Note: the PDK is modified. The flow below ran on ASAP7 with modified .lib files, in which the cells' delays, pin capacitances and power were randomly rescaled. The results are therefore not those of the original ASAP7. The other PDK files (.lef, .gds, wire RC) are unchanged.

## src/rtl/simon_pkg.sv

```systemverilog
`default_nettype none
// +--------------------------------------------------------------------------+
// | simon_pkg : shared sizing and level encodings for the Simon datapath      |
// | Rev 1.0                                                                  |
// +--------------------------------------------------------------------------+
package simon_pkg;
    localparam int   SIMON_WIDTH  = 4;
    localparam int   SIMON_DEPTH  = 64;
    localparam int   SIMON_ADDR_W = 7;
    localparam logic LEVEL_EASY   = 1'b0;
    localparam logic LEVEL_HARD   = 1'b1;
    localparam int   SCORE_W      = 8;
endpackage
`default_nettype wire

```

## src/rtl/simon_datapath_if.sv

```systemverilog
`default_nettype none
// +--------------------------------------------------------------------------+
// | simon_datapath_if : controller <-> datapath strobes and status flags     |
// | Rev 1.0                                                                  |
// +--------------------------------------------------------------------------+
interface simon_datapath_if
    import simon_pkg::*;
#(
    parameter int WIDTH = SIMON_WIDTH
);
    logic [WIDTH-1:0]   pattern;
    logic               level;
    logic               level_enable;
    logic               write_enable;
    logic               counter_rst;
    logic               counter_enable;
    logic               current_rst;
    logic               current_enable;
    logic               display_choice;
    logic               pattern_valid;
    logic               pattern_same;
    logic               SeenAll;
    logic [WIDTH-1:0]   pattern_leds;
    logic [SCORE_W-1:0] score;

    modport master (
        output pattern, level, level_enable, write_enable, counter_rst,
               counter_enable, current_rst, current_enable, display_choice,
        input  pattern_valid, pattern_same, SeenAll, pattern_leds, score
    );

    modport slave (
        input  pattern, level, level_enable, write_enable, counter_rst,
               counter_enable, current_rst, current_enable, display_choice,
        output pattern_valid, pattern_same, SeenAll, pattern_leds, score
    );
endinterface
`default_nettype wire

```

## src/rtl/simon_pattern_mem.sv

```systemverilog
`default_nettype none
// +--------------------------------------------------------------------------+
// | simon_pattern_mem : DEPTH x WIDTH register file, sync write, async read  |
// | Rev 1.0                                                                  |
// +--------------------------------------------------------------------------+
module simon_pattern_mem #(
    parameter int WIDTH = 4,
    parameter int DEPTH = 64,
    parameter int AW    = $clog2(DEPTH)
) (
    input  logic             clk,
    input  logic             we,
    input  logic [AW-1:0]    waddr,
    input  logic [WIDTH-1:0] wdata,
    input  logic [AW-1:0]    raddr,
    output logic [WIDTH-1:0] rdata
);
    logic [WIDTH-1:0] r_mem [DEPTH];

    always_ff @(posedge clk) begin
        if (we) begin
            r_mem[waddr] <= wdata;
        end
    end

    assign rdata = r_mem[raddr];
endmodule
`default_nettype wire

```

## src/rtl/simon_datapath.sv

```systemverilog
`default_nettype none
// +--------------------------------------------------------------------------+
// | simon_datapath : pattern store, playback and compare for the Simon game  |
// | Optional: SIMON_SCORE_EN builds the rounds-completed (score) register.   |
// | Rev 1.0                                                                  |
// +--------------------------------------------------------------------------+
module simon_datapath
    import simon_pkg::*;
#(
    parameter int WIDTH  = SIMON_WIDTH,
    parameter int DEPTH  = SIMON_DEPTH,
    parameter int ADDR_W = SIMON_ADDR_W
) (
    input  logic            clk,
    input  logic            rst,
    simon_datapath_if.slave bus
);
    localparam int MEM_AW = $clog2(DEPTH);

    logic              r_level;
    logic [ADDR_W-1:0] r_last;
    logic [ADDR_W-1:0] r_counter;

    logic              w_full;
    logic              w_empty;
    logic              w_onehot;
    logic              w_valid;
    logic              w_write;
    logic              w_at_end;
    logic [ADDR_W-1:0] w_last_m1;
    logic [WIDTH-1:0]  w_rdata;

    assign w_full    = (r_last == ADDR_W'(DEPTH));
    assign w_empty   = (r_last == '0);
    assign w_last_m1 = r_last - ADDR_W'(1);
    assign w_at_end  = w_empty || (r_counter == w_last_m1);
    assign w_onehot  = (bus.pattern != '0) &&
                       ((bus.pattern & (bus.pattern - WIDTH'(1))) == '0);
    assign w_valid   = !w_full && ((r_level == LEVEL_EASY) || w_onehot);
    assign w_write   = bus.write_enable && w_valid;

    // counter never exceeds last-1, so stopping at w_at_end is the saturation
    always_ff @(posedge clk or negedge rst) begin
        if (!rst) begin
            r_level   <= LEVEL_EASY;
            r_last    <= '0;
            r_counter <= '0;
        end else begin
            if (bus.level_enable) begin
                r_level <= bus.level;
            end
            if (w_write) begin
                r_last <= r_last + ADDR_W'(1);
            end
            if (bus.counter_rst) begin
                r_counter <= '0;
            end else if (bus.counter_enable && !w_at_end) begin
                r_counter <= r_counter + ADDR_W'(1);
            end
        end
    end

    simon_pattern_mem #(
        .WIDTH (WIDTH),
        .DEPTH (DEPTH),
        .AW    (MEM_AW)
    ) u_mem (
        .clk   (clk),
        .we    (w_write),
        .waddr (r_last[MEM_AW-1:0]),
        .wdata (bus.pattern),
        .raddr (r_counter[MEM_AW-1:0]),
        .rdata (w_rdata)
    );

    assign bus.pattern_valid = w_valid;
    assign bus.pattern_same  = !w_empty && (bus.pattern == w_rdata);
    assign bus.SeenAll       = w_at_end;
    assign bus.pattern_leds  = bus.display_choice ? (w_empty ? '0 : w_rdata)
                                                  : bus.pattern;

`ifdef SIMON_SCORE_EN
    logic [SCORE_W-1:0] r_current;

    always_ff @(posedge clk or negedge rst) begin
        if (!rst) begin
            r_current <= '0;
        end else if (bus.current_rst) begin
            r_current <= '0;
        end else if (bus.current_enable && (r_current != '1)) begin
            r_current <= r_current + SCORE_W'(1);
        end
    end

    assign bus.score = r_current;
`else
    logic w_unused_score_strobes;

    assign w_unused_score_strobes = bus.current_rst ^ bus.current_enable;
    assign bus.score              = '0;
`endif
endmodule
`default_nettype wire

```

## src/flat_wrapper.sv

```systemverilog
// flat-port wrapper written by rule: the top's interface ports become plain ports
module simon_datapath_flat import simon_pkg::*;
#(
    parameter int WIDTH  = SIMON_WIDTH,
    parameter int DEPTH  = SIMON_DEPTH,
    parameter int ADDR_W = SIMON_ADDR_W
)
  (clk, rst, bus_pattern, bus_level, bus_level_enable, bus_write_enable, bus_counter_rst, bus_counter_enable, bus_current_rst, bus_current_enable, bus_display_choice, bus_pattern_valid, bus_pattern_same, bus_SeenAll, bus_pattern_leds, bus_score);
  simon_datapath_if #(.WIDTH(WIDTH)) bus_i ();
  input  logic clk;
  input  logic rst;
  input wire logic [$bits(bus_i.pattern)-1:0] bus_pattern;
  input wire logic [$bits(bus_i.level)-1:0] bus_level;
  input wire logic [$bits(bus_i.level_enable)-1:0] bus_level_enable;
  input wire logic [$bits(bus_i.write_enable)-1:0] bus_write_enable;
  input wire logic [$bits(bus_i.counter_rst)-1:0] bus_counter_rst;
  input wire logic [$bits(bus_i.counter_enable)-1:0] bus_counter_enable;
  input wire logic [$bits(bus_i.current_rst)-1:0] bus_current_rst;
  input wire logic [$bits(bus_i.current_enable)-1:0] bus_current_enable;
  input wire logic [$bits(bus_i.display_choice)-1:0] bus_display_choice;
  output wire logic [$bits(bus_i.pattern_valid)-1:0] bus_pattern_valid;
  output wire logic [$bits(bus_i.pattern_same)-1:0] bus_pattern_same;
  output wire logic [$bits(bus_i.SeenAll)-1:0] bus_SeenAll;
  output wire logic [$bits(bus_i.pattern_leds)-1:0] bus_pattern_leds;
  output wire logic [$bits(bus_i.score)-1:0] bus_score;
  assign bus_i.pattern = bus_pattern;
  assign bus_i.level = bus_level;
  assign bus_i.level_enable = bus_level_enable;
  assign bus_i.write_enable = bus_write_enable;
  assign bus_i.counter_rst = bus_counter_rst;
  assign bus_i.counter_enable = bus_counter_enable;
  assign bus_i.current_rst = bus_current_rst;
  assign bus_i.current_enable = bus_current_enable;
  assign bus_i.display_choice = bus_display_choice;
  assign bus_pattern_valid = bus_i.pattern_valid;
  assign bus_pattern_same = bus_i.pattern_same;
  assign bus_SeenAll = bus_i.SeenAll;
  assign bus_pattern_leds = bus_i.pattern_leds;
  assign bus_score = bus_i.score;
  simon_datapath #(.WIDTH(WIDTH), .DEPTH(DEPTH), .ADDR_W(ADDR_W)) u_core (.clk(clk), .rst(rst), .bus(bus_i));
endmodule
```

## config.mk

```make
export PLATFORM = asap7
export DESIGN_NAME = simon_datapath_flat
export DESIGN_NICKNAME = d
export VERILOG_FILES = /design/src/rtl/simon_pkg.sv /design/src/rtl/simon_datapath_if.sv /design/src/rtl/simon_pattern_mem.sv /design/src/rtl/simon_datapath.sv /design/src/flat_wrapper.sv
export SDC_FILE = /design/constraint.sdc
export NUM_CORES = 1
export LEC_CHECK = 0
export ABC_AREA = 1
export BC_NLDM_LIB_FILES = /design/modified/asap7sc7p5t_AO_RVT_FF_nldm_211120.lib /design/modified/asap7sc7p5t_INVBUF_RVT_FF_nldm_220122.lib /design/modified/asap7sc7p5t_OA_RVT_FF_nldm_211120.lib /design/modified/asap7sc7p5t_SIMPLE_RVT_FF_nldm_211120.lib /design/modified/asap7sc7p5t_SEQ_RVT_FF_nldm_220123.lib
export BUFFER_PORTS_ARGS = -buffer_cell BUFx4_ASAP7_75t_R
export CORE_MARGIN = 3
export CORE_UTILIZATION = 50
export CORNER = BC
export DETAILED_ROUTE_END_ITERATION = 10
export GPL_TIMING_DRIVEN = 0
export PLACE_DENSITY = 0.68
export SYNTH_ARGS = -nofsm -noshare
export SYNTH_HDL_FRONTEND = slang
export SYNTH_HIERARCHICAL = 1
export SYNTH_MINIMUM_KEEP_SIZE = 0
export SYNTH_SLANG_ARGS = --single-unit
```

## constraint.sdc

```tcl
# times in ps, capacitances in fF
create_clock -name clk -period 200 [get_ports clk]
set_clock_uncertainty 5 [all_clocks]
set_input_delay 20 -clock clk [delete_from_list [all_inputs] [get_ports clk]]
set_output_delay 20 -clock clk [all_outputs]
set_load 10 [all_outputs]
```

## asap7_excerpts/config.mk

```make
# Some lines of asap7/config.mk
# A value set with ?= is a default, which the design's own settings replace.
export DONT_USE_CELLS          = *x1p*_ASAP7* *xp*_ASAP7*
export DONT_USE_CELLS          += SDF* ICG*
export IO_PLACER_H             ?= M4
export IO_PLACER_V             ?= M5
export MIN_ROUTING_LAYER       ?= M2
export MIN_CLK_ROUTING_LAYER   ?= M4
export MAX_ROUTING_LAYER       ?= M7
```

## asap7_excerpts/tech.lef

```lef
# Some lines of asap7/lef/asap7_tech_1x_201209.lef
LAYER M1
  TYPE ROUTING ;
  DIRECTION VERTICAL ;
  PITCH 0.036 ;
  WIDTH 0.018 ;
END M1
LAYER M2
  TYPE ROUTING ;
  DIRECTION HORIZONTAL ;
  WIDTH 0.018 ;
  PITCH 0.045 0.036 ;
END M2
LAYER M3
  TYPE ROUTING ;
  DIRECTION VERTICAL ;
  PITCH 0.036 ;
  WIDTH 0.018 ;
END M3
LAYER M4
  TYPE ROUTING ;
  DIRECTION HORIZONTAL ;
  PITCH 0.048 ;
  WIDTH 0.024 ;
END M4
LAYER M5
  TYPE ROUTING ;
  DIRECTION VERTICAL ;
  PITCH 0.048 ;
  WIDTH 0.024 ;
END M5
LAYER M6
  TYPE ROUTING ;
  DIRECTION HORIZONTAL ;
  PITCH 0.064 ;
  WIDTH 0.032 ;
END M6
LAYER M7
  TYPE ROUTING ;
  DIRECTION VERTICAL ;
  PITCH 0.064 ;
  WIDTH 0.032 ;
  TYPE ROUTING ;
  DIRECTION VERTICAL ;
END M7
# Some lines of asap7/lef/asap7sc7p5t_28_R_1x_220121a.lef
SITE asap7sc7p5t
  CLASS CORE ;
  SIZE 0.054 BY 0.270 ;
END asap7sc7p5t
```

## asap7_excerpts/setRC.tcl

```tcl
# Some lines of asap7/setRC.tcl
# Resistance in kohm and capacitance in fF, per um of wire. Final timing uses extracted values instead.
set_layer_rc -layer M2 -resistance 4.62311E-02 -capacitance 1.84542E-01
set_layer_rc -layer M3 -resistance 3.63251E-02 -capacitance 1.53955E-01
set_layer_rc -layer M4 -resistance 2.03083E-02 -capacitance 1.89434E-01
set_layer_rc -layer M5 -resistance 1.93005E-02 -capacitance 1.71593E-01
set_layer_rc -layer M6 -resistance 1.18619E-02 -capacitance 1.76146E-01
set_layer_rc -layer M7 -resistance 1.25311E-02 -capacitance 1.47030E-01
set_wire_rc -signal -resistance 3.23151E-02 -capacitance 1.73323E-01
set_wire_rc -clock -resistance 5.13971E-02 -capacitance 1.44549E-01
```

## asap7_excerpts/modified/cells.lib

```liberty
/* modified .lib (not the original values) */
/* Excerpt of the modified library that the flow read. Cells: for some kinds of gate, the type with
   the most total area after synthesis (run 1). Some cells of the worst setup path after synthesis
   (run 1) are included. Some of that path's arcs have their delay table, with only the index points
   near the path's slews and loads. Of an arc's conditions, only those that set its delay on the
   path are kept. The other tables are samples, cut to their first index points. All files have the
   units and conditions of the first. Everything else is left out. */
/* /design/modified/asap7sc7p5t_AO_RVT_FF_nldm_211120.lib (modified) */
library (asap7sc7p5t_AO_RVT_FF_nldm_211120) {
  delay_model : table_lookup;
  capacitive_load_unit (1,ff);
  leakage_power_unit : "1pW";
  time_unit : "1ps";
  voltage_unit : "1V";
  input_threshold_pct_fall : 50;
  input_threshold_pct_rise : 50;
  nom_voltage : 0.77;
  output_threshold_pct_fall : 50;
  output_threshold_pct_rise : 50;
  slew_lower_threshold_pct_fall : 10;
  slew_lower_threshold_pct_rise : 10;
  slew_upper_threshold_pct_fall : 90;
  slew_upper_threshold_pct_rise : 90;
  lu_table_template (delay_template_7x7_x1) {
    variable_1 : input_net_transition;
    variable_2 : total_output_net_capacitance;
  }
  cell (AO21x1_ASAP7_75t_R) {
    area : 0.08748;
    leakage_power () {
      value : 93.4972;
    }
    pin (Y) {
      direction : output;
      function : "(A1 * A2) + (B)";
      timing () {
        related_pin : "A2";
        timing_sense : positive_unate;
        timing_type : combinational;
        cell_fall (delay_template_7x7_x1) {
          index_1 ("10, 20, 40");
          index_2 ("0.72, 1.44");
          values ( \
            "11.9158, 13.6457", \
            "13.9927, 15.7468", \
            "16.9362, 18.7406" \
          );
        }
      }
    }
    pin (A1) {
      direction : input;
      capacitance : 0.73781;
    }
    pin (A2) {
      direction : input;
      capacitance : 0.754666;
    }
    pin (B) {
      direction : input;
      capacitance : 0.755011;
    }
  }
}
/* /design/modified/asap7sc7p5t_INVBUF_RVT_FF_nldm_220122.lib (modified) */
library (asap7sc7p5t_INVBUF_RVT_FF_nldm_211120) {
  lu_table_template (delay_template_7x7_x1) {
    variable_1 : input_net_transition;
    variable_2 : total_output_net_capacitance;
  }
  cell (BUFx2_ASAP7_75t_R) {
    area : 0.0729;
    leakage_power () {
      value : 102.635;
    }
    pin (Y) {
      direction : output;
      function : "A";
    }
    pin (A) {
      direction : input;
      capacitance : 0.450093;
    }
  }
  cell (BUFx6f_ASAP7_75t_R) {
    area : 0.1458;
    pin (Y) {
      direction : output;
      function : "A";
      timing () {
        related_pin : "A";
        timing_sense : positive_unate;
        timing_type : combinational;
        cell_rise (delay_template_7x7_x1) {
          index_1 ("5, 10, 20");
          index_2 ("2.88, 5.76, 11.52");
          values ( \
            "8.72009, 10.0451, 12.3363", \
            "9.94906, 11.2673, 13.5387", \
            "11.9265, 13.2601, 15.5413" \
          );
        }
      }
    }
    pin (A) {
      direction : input;
      capacitance : 1.03986;
    }
  }
  cell (INVx1_ASAP7_75t_R) {
    area : 0.04374;
    leakage_power () {
      value : 45.3365;
    }
    pin (Y) {
      direction : output;
      function : "!A";
    }
    pin (A) {
      direction : input;
      capacitance : 0.567484;
    }
  }
  cell (INVx2_ASAP7_75t_R) {
    area : 0.05832;
    pin (Y) {
      direction : output;
      function : "!A";
      timing () {
        related_pin : "A";
        timing_sense : negative_unate;
        timing_type : combinational;
        cell_rise (delay_template_7x7_x1) {
          index_1 ("5, 10");
          index_2 ("2.88, 5.76, 11.52");
          values ( \
            "5.94655, 9.31213, 15.9043", \
            "7.42046, 10.7274, 17.3686" \
          );
        }
      }
    }
    pin (A) {
      direction : input;
      capacitance : 1.09597;
    }
  }
}
/* /design/modified/asap7sc7p5t_OA_RVT_FF_nldm_211120.lib (modified) */
library (asap7sc7p5t_OA_RVT_FF_nldm_211120) {
  lu_table_template (delay_template_7x7_x1) {
    variable_1 : input_net_transition;
    variable_2 : total_output_net_capacitance;
  }
  power_lut_template (power_template_7x7_x1) {
    variable_1 : input_transition_time;
    variable_2 : total_output_net_capacitance;
  }
  cell (OA21x2_ASAP7_75t_R) {
    area : 0.10206;
    pin (Y) {
      direction : output;
      function : "(A1 * B) + (A2 * B)";
      timing () {
        related_pin : "B";
        timing_sense : positive_unate;
        timing_type : combinational;
        when : "(A1 * !A2)";
        cell_rise (delay_template_7x7_x1) {
          index_1 ("5, 10");
          index_2 ("1.44, 2.88");
          values ( \
            "11.6788, 13.5155", \
            "12.3399, 14.1754" \
          );
        }
      }
    }
    pin (A1) {
      direction : input;
      capacitance : 0.494686;
    }
    pin (A2) {
      direction : input;
      capacitance : 0.518792;
    }
    pin (B) {
      direction : input;
      capacitance : 0.509057;
    }
  }
  cell (OAI21x1_ASAP7_75t_R) {
    area : 0.11664;
    leakage_power () {
      value : 91.5746;
    }
    pin (Y) {
      direction : output;
      function : "(!A1 * !A2) + (!B)";
      internal_power () {
        related_pin : "B";
        when : "(!A1 * A2)";
        rise_power (power_template_7x7_x1) {
          index_1 ("5, 10, 20");
          index_2 ("0.72, 1.44");
          values ( \
            "0.573864, 0.58496", \
            "0.56057, 0.567265", \
            "0.560728, 0.56581" \
          );
        }
      }
    }
    pin (A1) {
      direction : input;
      capacitance : 0.991368;
    }
    pin (A2) {
      direction : input;
      capacitance : 0.863136;
    }
    pin (B) {
      direction : input;
      capacitance : 1.10311;
    }
  }
}
/* /design/modified/asap7sc7p5t_SIMPLE_RVT_FF_nldm_211120.lib (modified) */
library (asap7sc7p5t_SIMPLE_RVT_FF_nldm_250407) {
  lu_table_template (delay_template_7x7) {
    variable_1 : input_net_transition;
    variable_2 : total_output_net_capacitance;
  }
  power_lut_template (power_template_7x7) {
    variable_1 : input_transition_time;
    variable_2 : total_output_net_capacitance;
  }
  cell (AND2x2_ASAP7_75t_R) {
    area : 0.08748;
    pin (Y) {
      direction : output;
      function : "(A * B)";
      timing () {
        related_pin : "A";
        timing_sense : positive_unate;
        timing_type : combinational;
        cell_rise (delay_template_7x7) {
          index_1 ("5, 10");
          index_2 ("1.44, 2.88, 5.76");
          values ( \
            "9.67547, 11.3322, 14.1901", \
            "10.3213, 11.9764, 14.8305" \
          );
        }
      }
    }
    pin (A) {
      direction : input;
      capacitance : 0.650356;
    }
    pin (B) {
      direction : input;
      capacitance : 0.663563;
    }
  }
  cell (AND3x1_ASAP7_75t_R) {
    area : 0.08748;
    cell_leakage_power : 88.9856;
    leakage_power () {
      value : 88.9856;
    }
    pin (Y) {
      direction : output;
      function : "(A * B * C)";
    }
    pin (A) {
      direction : input;
      capacitance : 0.75132;
    }
    pin (B) {
      direction : input;
      capacitance : 0.704314;
    }
    pin (C) {
      direction : input;
      capacitance : 0.74223;
    }
  }
  cell (NAND2x1_ASAP7_75t_R) {
    area : 0.08748;
    cell_leakage_power : 65.7205;
    leakage_power () {
      value : 65.7205;
    }
    pin (Y) {
      direction : output;
      function : "(!A) + (!B)";
      timing () {
        related_pin : "B";
        timing_sense : negative_unate;
        timing_type : combinational;
        cell_rise (delay_template_7x7) {
          index_1 ("20, 40");
          index_2 ("0.72, 1.44");
          values ( \
            "8.13742, 10.4004", \
            "10.7971, 13.7619" \
          );
        }
      }
      internal_power () {
        related_pin : "B";
        rise_power (power_template_7x7) {
          index_1 ("5, 10");
          index_2 ("0.72, 1.44, 2.88");
          values ( \
            "0.401438, 0.438901, 0.473179", \
            "0.366135, 0.398638, 0.436444" \
          );
        }
      }
    }
    pin (A) {
      direction : input;
      capacitance : 1.0574;
    }
    pin (B) {
      direction : input;
      capacitance : 1.05894;
    }
  }
  cell (NOR2x1_ASAP7_75t_R) {
    area : 0.08748;
    cell_leakage_power : 57.7999;
    leakage_power () {
      value : 57.7999;
    }
    pin (Y) {
      direction : output;
      function : "(!A * !B)";
    }
    pin (A) {
      direction : input;
      capacitance : 0.947813;
    }
    pin (B) {
      direction : input;
      capacitance : 0.960645;
    }
  }
  cell (NOR2x2_ASAP7_75t_R) {
    area : 0.1458;
    pin (Y) {
      direction : output;
      function : "(!A * !B)";
      timing () {
        related_pin : "B";
        timing_sense : negative_unate;
        timing_type : combinational;
        cell_fall (delay_template_7x7) {
          index_1 ("10, 20, 40");
          index_2 ("2.88, 5.76, 11.52");
          values ( \
            "6.61445, 9.1525, 14.0724", \
            "8.31816, 11.3377, 16.3289", \
            "10.5481, 14.4957, 20.681" \
          );
        }
      }
    }
    pin (A) {
      direction : input;
      capacitance : 1.83423;
    }
    pin (B) {
      direction : input;
      capacitance : 1.93712;
    }
  }
  cell (OR2x2_ASAP7_75t_R) {
    area : 0.08748;
    cell_leakage_power : 177.286;
    leakage_power () {
      value : 177.286;
    }
    pin (Y) {
      direction : output;
      function : "(A) + (B)";
      timing () {
        related_pin : "A";
        timing_sense : positive_unate;
        timing_type : combinational;
        cell_rise (delay_template_7x7) {
          index_1 ("5, 10, 20");
          index_2 ("1.44, 2.88");
          values ( \
            "11.5698, 13.4776", \
            "12.834, 14.7368", \
            "15.2166, 17.1194" \
          );
        }
      }
    }
    pin (A) {
      direction : input;
      capacitance : 0.505225;
    }
    pin (B) {
      direction : input;
      capacitance : 0.503397;
    }
  }
  cell (TIEHIx1_ASAP7_75t_R) {
    area : 0.04374;
    cell_leakage_power : 0.873494;
    leakage_power () {
      value : 0.873494;
    }
    pin (H) {
      direction : output;
      function : "1";
    }
  }
  cell (XOR2x2_ASAP7_75t_R) {
    area : 0.16038;
    cell_leakage_power : 179.801;
    leakage_power () {
      value : 179.801;
    }
    pin (Y) {
      direction : output;
      function : "(A * !B) + (!A * B)";
      timing () {
        related_pin : "A";
        timing_sense : non_unate;
        timing_type : combinational;
        cell_rise (delay_template_7x7) {
          index_1 ("5, 10");
          index_2 ("1.44, 2.88");
          values ( \
            "21.8279, 24.2709", \
            "23.2145, 25.6613" \
          );
        }
      }
    }
    pin (A) {
      direction : input;
      capacitance : 0.786703;
    }
    pin (B) {
      direction : input;
      capacitance : 0.854575;
    }
  }
}
/* /design/modified/asap7sc7p5t_SEQ_RVT_FF_nldm_220123.lib (modified) */
library (asap7sc7p5t_SEQ_RVT_FF_nldm_220123) {
  lu_table_template (delay_template_7x7) {
    variable_1 : input_net_transition;
    variable_2 : total_output_net_capacitance;
  }
  power_lut_template (passive_power_template_7x1) {
    variable_1 : input_transition_time;
  }
  cell (DFFASRHQNx1_ASAP7_75t_R) {
    area : 0.37908;
    pin (QN) {
      direction : output;
      function : "IQN";
      timing () {
        related_pin : "CLK";
        timing_sense : non_unate;
        timing_type : rising_edge;
        cell_fall (delay_template_7x7) {
          index_1 ("5, 10");
          index_2 ("2.88, 5.76");
          values ( \
            "29.9242, 36.0895", \
            "30.9085, 37.0719" \
          );
        }
      }
    }
    pin (CLK) {
      direction : input;
      capacitance : 0.578625;
    }
    pin (D) {
      direction : input;
      capacitance : 0.716943;
    }
    pin (RESETN) {
      direction : input;
      capacitance : 0.923345;
    }
    pin (SETN) {
      direction : input;
      capacitance : 1.33913;
    }
    ff (IQN,IQNN) {
      clear : "!SETN";
      clocked_on : "CLK";
      next_state : "!D";
      preset : "!RESETN";
    }
  }
  cell (DFFHQNx1_ASAP7_75t_R) {
    area : 0.2916;
    leakage_power () {
      value : 140.149;
    }
    pin (QN) {
      direction : output;
      function : "IQN";
    }
    pin (CLK) {
      direction : input;
      capacitance : 0.600311;
      internal_power () {
        when : "(!D * !QN)";
        fall_power (passive_power_template_7x1) {
          index_1 ("5, 10");
          values ( \
            "1.34309, 1.33224" \
          );
        }
      }
    }
    pin (D) {
      direction : input;
      capacitance : 0.714552;
    }
    ff (IQN,IQNN) {
      clocked_on : "CLK";
      next_state : "!D";
    }
  }
}
```

(results with the modified .lib)
# --- Cells and area after synthesis (run 1), for the excerpt's cell types ---
synth_cells_by_type:
  columns: ["lib_cell", "count", "area_um2"]
  rows:
  - ["DFFHQNx1", 256, 74.650]
  - ["OAI21x1", 233, 27.177]
  - ["NAND2x1", 309, 27.031]
  - ["NOR2x1", 300, 26.244]
  - ["OA21x2", 238, 24.290]
  - ["DFFASRHQNx1", 15, 5.686]
  - ["BUFx2", 51, 3.718]
  - ["INVx1", 78, 3.412]
  - ["BUFx6f", 20, 2.916]
  - ["AO21x1", 33, 2.887]
  - ["AND3x1", 31, 2.712]
  - ["XOR2x2", 8, 1.283]
  - ["NOR2x2", 4, 0.583]
  - ["AND2x2", 5, 0.437]
  - ["INVx2", 4, 0.233]
  - ["OR2x2", 2, 0.175]
  - ["TIEHIx1", 1, 0.044]
  - ["types not in the excerpt (22)", 94, 12.218]
  - ["total", 1682, 215.697]

# --- Slew, load and delay along the worst setup path after synthesis (run 1) ---
# Ideal clock, no wire load.
synth_launch:
  kind: "register to register"
  launch_clock_arrival_ps: 0.0
synth_path_arcs:
  columns: ["lib_cell", "arc", "edges", "input_slew_ps", "fanout", "load_fF", "arc_delay_ps", "t_out_ps"]
  rows:
  - ["DFFASRHQNx1", "CLK->QN", "rise->fall", 0.0, 5, 5.06, 33.6, 33.6]
  - ["NAND2x2", "B->Y", "fall->rise", 23.8, 4, 6.15, 15.4, 49.0]
  - ["NOR2x2", "A->Y", "rise->fall", 19.6, 3, 3.88, 10.3, 59.3]
  - ["NAND2x2", "B->Y", "fall->rise", 11.9, 2, 2.80, 8.5, 67.7]
  - ["NOR2x2", "B->Y", "rise->fall", 14.0, 3, 3.93, 8.3, 76.0]
  - ["AO21x1", "A2->Y", "fall->fall", 12.0, 1, 1.10, 13.2, 89.3]
  - ["INVx2", "A->Y", "fall->rise", 7.2, 2, 11.30, 16.3, 105.6]
  - ["AND2x4", "A->Y", "rise->rise", 30.3, 3, 2.85, 11.9, 117.5]
  - ["BUFx6f", "A->Y", "rise->rise", 5.7, 11, 9.23, 11.6, 129.1]
  - ["AND2x2", "A->Y", "rise->rise", 9.8, 4, 3.00, 12.1, 141.2]
  - ["AND3x1", "A->Y", "rise->rise", 8.7, 1, 0.45, 10.6, 151.7]
  - ["BUFx2", "A->Y", "rise->rise", 5.2, 8, 8.46, 17.9, 169.6]
  - ["NAND2x1", "B->Y", "rise->fall", 21.7, 8, 6.31, 17.5, 187.1]
  - ["NAND2x1", "B->Y", "fall->rise", 26.5, 1, 0.51, 8.3, 195.4]
  - ["OA21x2", "B->Y", "rise->rise", 9.0, 1, 0.71, 11.3, 206.6]
synth_path_end:
  t_arrival_ps: 206.6
  required_ps: 185.5
  setup_slack_ps: -21.2

(results with the modified .lib)
==> results of run 1 <==
cell usage in the layout, fill, tap and decap left out, types with 32 or more instances in the layout:
cell type,synthesis,layout
BUFx2,51,65
BUFx3,30,53
BUFx8,0,41
DFFHQNx1,256,256
NAND2x2,3,67
OAI21x1,233,233
NAND2x1,309,245
NOR2x1,300,298
AO21x1,33,32
BUFx6f,20,66
OA21x2,238,238
INVx1,78,86
Yosys cell counts, types with 2 or more instances:
| master | count |
|---|---|
| OAI22x1 | 5 |
| NAND2x1 | 309 |
| BUFx12f | 2 |
| OR2x2 | 2 |
| BUFx2 | 51 |
| INVx1 | 78 |
| BUFx3 | 30 |
| OAI21x1 | 233 |
| BUFx4f | 8 |
| DFFASRHQNx1 | 15 |
| INVx3 | 3 |
| DFFHQNx1 | 256 |
| XNOR2x2 | 4 |
| NOR2x2 | 4 |
| AND3x1 | 31 |
| AOI211x1 | 16 |
| AO21x2 | 3 |
| AND2x2 | 5 |
| NOR3x1 | 7 |
| NOR2x1 | 300 |
| AOI21x1 | 2 |
| NAND2x2 | 3 |
| OA21x2 | 238 |
| XOR2x2 | 8 |
| INVx2 | 4 |
| BUFx6f | 20 |
| AO21x1 | 33 |
logic make-up after synthesis:
logic type	count (synthesis)
and+or+nand+nor	667
AOI/OAI and AO/OA	531
DFF	271
buffers and inverters	198
xor gates and xnor gates	13
other	2
routing by layer:
metal | GRT usage | vias up | part of all wire
M7 | 0 | - | 0
M4 | 0.0217 | 91 | 0.10
M2 | 0.210 | 8708 | 0.38
M1 | - | 5808 | -
M5 | 0.0154 | 0 | 0.023
M3 | 0.185 | 863 | 0.49
M6 | 0 | 0 | 0
how the worst max path moves through the flow:
stage	cells past startpoint	start	slack [ps]	end
after floorplan	15	u_core/r_last[1]	-10	u_core/u_mem/r_mem[58][0]
after global placement	13	u_core/r_counter[2]	-42	bus_pattern_same
after detailed placement	13	u_core/r_counter[2]	-43	bus_pattern_same
after CTS	14	u_core/r_counter[0]	-71	bus_pattern_same
after global routing	15	u_core/r_counter[1]	-81	bus_pattern_same
final	14	u_core/r_counter[0]	-73	bus_pattern_same
flip-flops by register name, summed over array words and instances, names as in the netlist:
register / flops
u_core/u_mem/r_mem: 256
u_core/r_counter: 7
u_core/r_last: 7
u_core/r_level: 1
repair_timing:
| item | in CTS | in global routing |
|---|---|---|
| cloned | 6 | 2 |
| endpoints found under the setup margin | 263 | 246 |
| endpoints found under the hold margin | 25 | 0 |
| pin swaps | 33 | 33 |
| gates resized for setup | 79 | 27 |
| hold buffers | 22 | 0 |
| setup buffers | 30 | 39 |
power by group:
part / total, mW / internal [mW] / switching [mW]
Clock: 2.42 / 1.58 / 0.840
Sequential: 6.76 / 6.22 / 0.532
Combinational: 5.00 / 2.89 / 2.11
through the flow:
step / power (mW) / area [um^2] / hold slack (ps)
3_5_place_dp: 11.4 / 228 / 18.5
3_3_place_gp: 11.3 / 228 / 18.3
5_1_grt: 14.5 / 250 / 0.189
6_report: 14.2 / 250 / 3.87
4_1_cts: 14.0 / 244 / 0.773
2_1_floorplan: 10.9 / 221 / 4.18
final cells by class:
class,instances,share of cell area
flip-flops and latches,271,0.322
clock buffers,47,0.0320
repair buffers,117,0.0515
plain buffers,111,0.0523
inverters,85,0.0165
multi-input cells,1211,0.499
clock inverters,26,0.00525
well taps,152,0.0177
tie cells,23,0.00403
worst max-delay path, stage by stage, from the launching register on:
cell         delay, ps
DFFASRHQNx1         31
INVx4               10
INVx6                8
BUFx12f             12
BUFx12f             12
OAI21x1              7
NOR2x1               6
NOR2x1               7
NOR2x1               6
OAI21x1              6
OAI21x1              7
OAI22x1             12
XNOR2x2             22
AND5x2              19
BUFx6f              12
==> flow_summary_export.csv, run 1 <==
group,metric,value,unit
timing,fmax,3.66,GHz
synthesis,yosysTopAreaCell,"DFFHQNx1",
hold_path,hold_path_end,"u_core/u_mem/r_mem[8][1]",
synthesis,synth_seq_area_share,0.372,
placement,dp_hpwl,3.69,mm
pwr,peakVddDrop,0.0225,V
synthesis,yosys.area_share.adder,0,
floorplan,core,426,um^2
final_layout,fill_cells,2195,
drt,firstDrtPassIters,4,
global_routing,grt_pass1_wl,7.87,mm
clocking,cts-htree-levels,2,
critical_path,cp_data_required_time,175,ps
floorplan,dieArea,717,um^2
final_layout,drive_gt1_frac,0.338,
floorplan,initial_utilization,0.507,
synthesis,synth_comb_area_leader,"simple AND/OR/NAND/NOR gates",
timing,worst_slack,-73.5,ps
timing,tns,-1092,ps
clocking,cts_buffer_depth,3,
timing,hold_viol,0,
synthesis,synth_cell_types,39,
drt,wl_m3,2.70,mm
hold_path,whs_path_depth,3,
timing,fin_crit_sh,1.37,
final_layout,multi_input_area,125,um^2
final_layout,final_core_util,0.587,
critical_path,path_max_fanout,8,
placement,gp_congestion,0.601,
pwr,power_per_cell_area,56800,mW/mm^2
floorplan,die_w,26.8,um
critical_path,r2r-end,"u_core/u_mem/r_mem[57][0]",
floorplan,fp-row-count,76,
global_routing,grt.overflow.total,0,
drt,first_iter_violations,189,
synthesis,synthSimpleGateAreaFrac,0.277,
synthesis,netlist_area,216,um^2
clocking,insertion_delay,55,ps
drt,wl_m4,556,um
synthesis,ys.warnings.count,34,
status,status,"complete, but fails checks",
synthesis,syn-instance-count,1682,
global_routing,gr-usage-all-layers,0.0897,
floorplan,pin_count,29,
drt,wl_per_cell,2.69,um
final_layout,nets,1877,
critical_path,end_kind,"primary output",
synthesis,avgSynthCellArea,0.128,um^2
final_layout,antenna_cells,0,
clocking,tritoncts.num_buffers,43,
clocking,path_clk_slew,9,ps
timing,maxSlewHeadroom,0.768,
final_layout,area_growth,15.8,%
timing,finalCriticalPeriod,273,ps
critical_path,criticalPathCategory,"reg2out",
drt,dr_total_vias,15470,
placement,place_ws,-43.3,ps
run,maxCapViolations,0,
clocking,cts_tree,"done",
status,violations,"negative setup slack",
synthesis,synthFlopType,"DFFHQNx1",
synthesis,ys_top_cells_by_area,"DFFHQNx1 35%, OAI21x1 13%, NAND2x1 13%",
pwr,leakage,179,nW
hold_path,hp-class,"in2reg",
synthesis,ys_ff_latch,271,
drt,antenna_left,0,
critical_path,cp-start-kind,"flip-flop",
drt,wl_m2,2.10,mm
final_layout,fin_cells,2043,
critical_path,r2r-start,"u_core/r_last[2]",
synthesis,synthXorXnorAreaFrac,0.00973,
global_routing,grt_pass1_vias,13309,
clocking,ctsRootBufferMaster,"BUFx4",
clocking,clock_sinks,271,
global_routing,grt_start_max_net_pins,16,
synthesis,yosys.area.top_type_share,0.346,
drt,drc,0,
hold_path,min_from,"bus_pattern[1]",
drt,via_per_inst,7.57,
drt,drt-total-wl,5.49,mm
critical_path,reg2reg_slack,-10,ps
synthesis,synth_compound_gate_area_share,0.272,
synthesis,synthArstFlopShare,0.0554,
timing,rsz0062_at_grt,"true",
floorplan,die_y,26.8,um
critical_path,cp.arrival,248,ps
critical_path,rr_worst_depth,15,
timing,worstMarginPinSlew,74.3,ps
placement,place_inst,1873,
timing,finalSetupViolations,202,
placement,port_buffers,18,
final_layout,regArea,80.3,um^2
timing,maxSlewViolCount,0,
Note: power is estimated with default switching activity, not from simulation.
==> run 2: changes to the inputs <==
Settings changed: BUFFER_PORTS_ARGS -buffer_cell BUFx4_ASAP7_75t_R to -buffer_cell BUFx2_ASAP7_75t_R.
(results with the modified .lib)
==> flow_summary_export.csv, run 2 (synthesized netlist as in run 1, its figures left out) <==
group,metric,value,unit
critical_path,cpPeakStageDelay,28,ps
clocking,tritoncts.num_buffers,44,
drt,antenna_left,0,
clocking,clock_sinks,271,
critical_path,path_delay_family,"buffers and inverters",
drt,drt-total-wl,5.45,mm
floorplan,initial_utilization,0.507,
critical_path,crit_top_cell,"OAI21x1",
timing,fin_hold_ws,3.64,ps
timing,maxSlewViolCount,0,
global_routing,grt_start_max_net_pins,16,
critical_path,crit_path_top_delay_cell,"DFFASRHQNx1",
global_routing,grt_pass1_vias,13422,
timing,fin_crit_sh,1.38,
clocking,insertion_delay,54,ps
final_layout,nets,1876,
floorplan,pin_count,29,
final_layout,drive_gt1_frac,0.334,
floorplan,die_y,26.8,um
placement,dpl-instance-area,227,um^2
critical_path,end_kind,"primary output",
pwr,total_power,14.0,mW
timing,worst_slack,-76.1,ps
final_layout,fill_cells,2216,
drt,dr_total_vias,15309,
timing,worstMarginPinSlew,81.4,ps
timing,hold_viol,0,
critical_path,startpoint,"u_core/r_counter[0]",
pwr,p_comb_frac,0.354,
critical_path,cp-start-kind,"flip-flop",
placement,place_ws,-43.6,ps
placement,place_inst,1873,
clocking,cts_tree,"done",
global_routing,grt_pass1_wl,7.91,mm
critical_path,reg2reg_slack,-10,ps
critical_path,cp_data_required_time,175,ps
critical_path,cp.arrival,251,ps
floorplan,die_w,26.8,um
drt,drc,0,
drt,via_per_inst,7.54,
clocking,cts_buffer_depth,3,
drt,first_iter_violations,124,
global_routing,grt.overflow.total,0,
placement,gp_congestion,0.609,
drt,wl_per_cell,2.68,um
status,status,"complete, but fails checks",
placement,dp_hpwl,3.70,mm
pwr,p_int,10.5,mW
floorplan,dieArea,717,um^2
pwr,power_per_cell_area,56300,mW/mm^2
final_layout,area_growth,15.0,%
timing,finalSetupViolations,133,
critical_path,cp_num_buf_inv,6,
final_layout,regMostFlops,"u_core/u_mem/r_mem",
placement,port_buffers,18,
pwr,p_sw,3.44,mW
status,violations,"negative setup slack",
clocking,path_clk_slew,8,ps
final_layout,fin_cells,2030,
final_layout,reg.largest.list,"u_core/u_mem/r_mem (256), u_core/r_counter (7), u_core/r_last (7)",
final_layout,final_common_cell,"NOR2x1",
clocking,ctsRootBufferMaster,"BUFx4",
critical_path,worstPathCellList,"INVx2 > BUFx6f > INVx6 > BUFx12f > BUFx12f > OAI21x1 > OAI21x1 > NOR2x1 > NOR2x1 > OAI21x1 > OAI21x1 > OAI22x1 > XNOR2x2 > AND5x2 > BUFx6f",
critical_path,path_max_fanout,7,
floorplan,fp-row-count,76,
drt,firstDrtPassIters,4,
global_routing,gr-usage-all-layers,0.0901,
floorplan,core,426,um^2
timing,fmax,3.62,GHz
critical_path,r2r-start,"u_core/r_last[0]",
timing,maxSlewHeadroom,0.746,
pwr,p_seq_frac,0.484,
final_layout,antenna_cells,0,
timing,finalCriticalPeriod,276,ps
final_layout,final_cell_mix,"299 x NOR2x1, 256 x DFFHQNx1, 245 x NAND2x1",
final_layout,design_area,248,um^2
critical_path,rr_worst_depth,16,
critical_path,r2r-end,"u_core/u_mem/r_mem[46][3]",
timing,rsz0062_at_grt,"true",
run,maxCapViolations,0,
hold_path,hp-class,"in2async",
pwr,peakVddDrop,0.0197,V
pwr,p_clk_frac,0.163,
clocking,cts-htree-levels,2,
pwr,leakage,178,nW
critical_path,criticalPathCategory,"reg2out",
final_layout,largest_reg_flops,256,
critical_path,cp_num_cells,15,
pwr,netSwitchingFraction,0.246,
-- run 2: final cells by class --
cell class	instances	area [um^2]	area share
plain buffers	112	13.4	0.0539
multi-input cells	1211	125	0.502
clock inverters	17	0.816	0.00329
well taps	152	4.43	0.0179
tie cells	23	1.01	0.00405
inverters	85	4.10	0.0165
repair buffers	114	12.0	0.0485
flip-flops and latches	271	80.3	0.324
clock buffers	45	7.51	0.0303
-- run 2: metal layers --
metal	vias up	wire length, um	global-route usage
M7	-	0	0
M6	0	0	0
M3	824	2670	0.186
M2	8575	2100	0.207
M1	5793	-	-
M4	115	531	0.0223
M5	2	149	0.0188
-- run 2: worst max path at each step --
stage | slack, ps | endpoint
2_1_floorplan | -10 | u_core/u_mem/r_mem[58][0]
3_3_place_gp | -43 | bus_pattern_same
3_5_place_dp | -44 | bus_pattern_same
4_1_cts | -71 | bus_pattern_same
5_1_grt | -83 | bus_pattern_same
6_report | -76 | bus_pattern_same
-- run 2: through the flow --
stage / setup TNS [ps] / util
floorplan: -1895 / -
global placement: -3810 / 0.534
detailed placement: -4044 / 0.534
CTS: -344 / 0.572
global route: -2149 / 0.583
finish: -669 / 0.583
-- run 2: power groups by stage --
stage | sequential [mW] | clock [mW] | combinational (mW)
global placement | 6.87 | 0 | 4.45
floorplan | 6.82 | 0 | 4.07
detailed placement | 6.87 | 0 | 4.48
finish | 6.76 | 2.27 | 4.95
CTS | 6.76 | 2.28 | 4.81
global route | 6.80 | 2.35 | 5.11
-- run 2: worst reg2reg max path: cells and delay by family (launching register included) --
kind,cells,stage delay [ps]
flip-flops,1,25
AO/OA/AOI/OAI,2,29
AND/OR/NAND/NOR,9,90
buffers and inverters,5,55
-- run 2: repair_timing --
action                                  4_1_cts  5_1_grt
setup buffers                                31       41
gates cloned                                  5        0
pin swaps                                    27       37
endpoints found under the setup margin      263      239
hold endpoints to repair                     34        0
hold buffers                                 20        0
gates resized for setup                      85       17
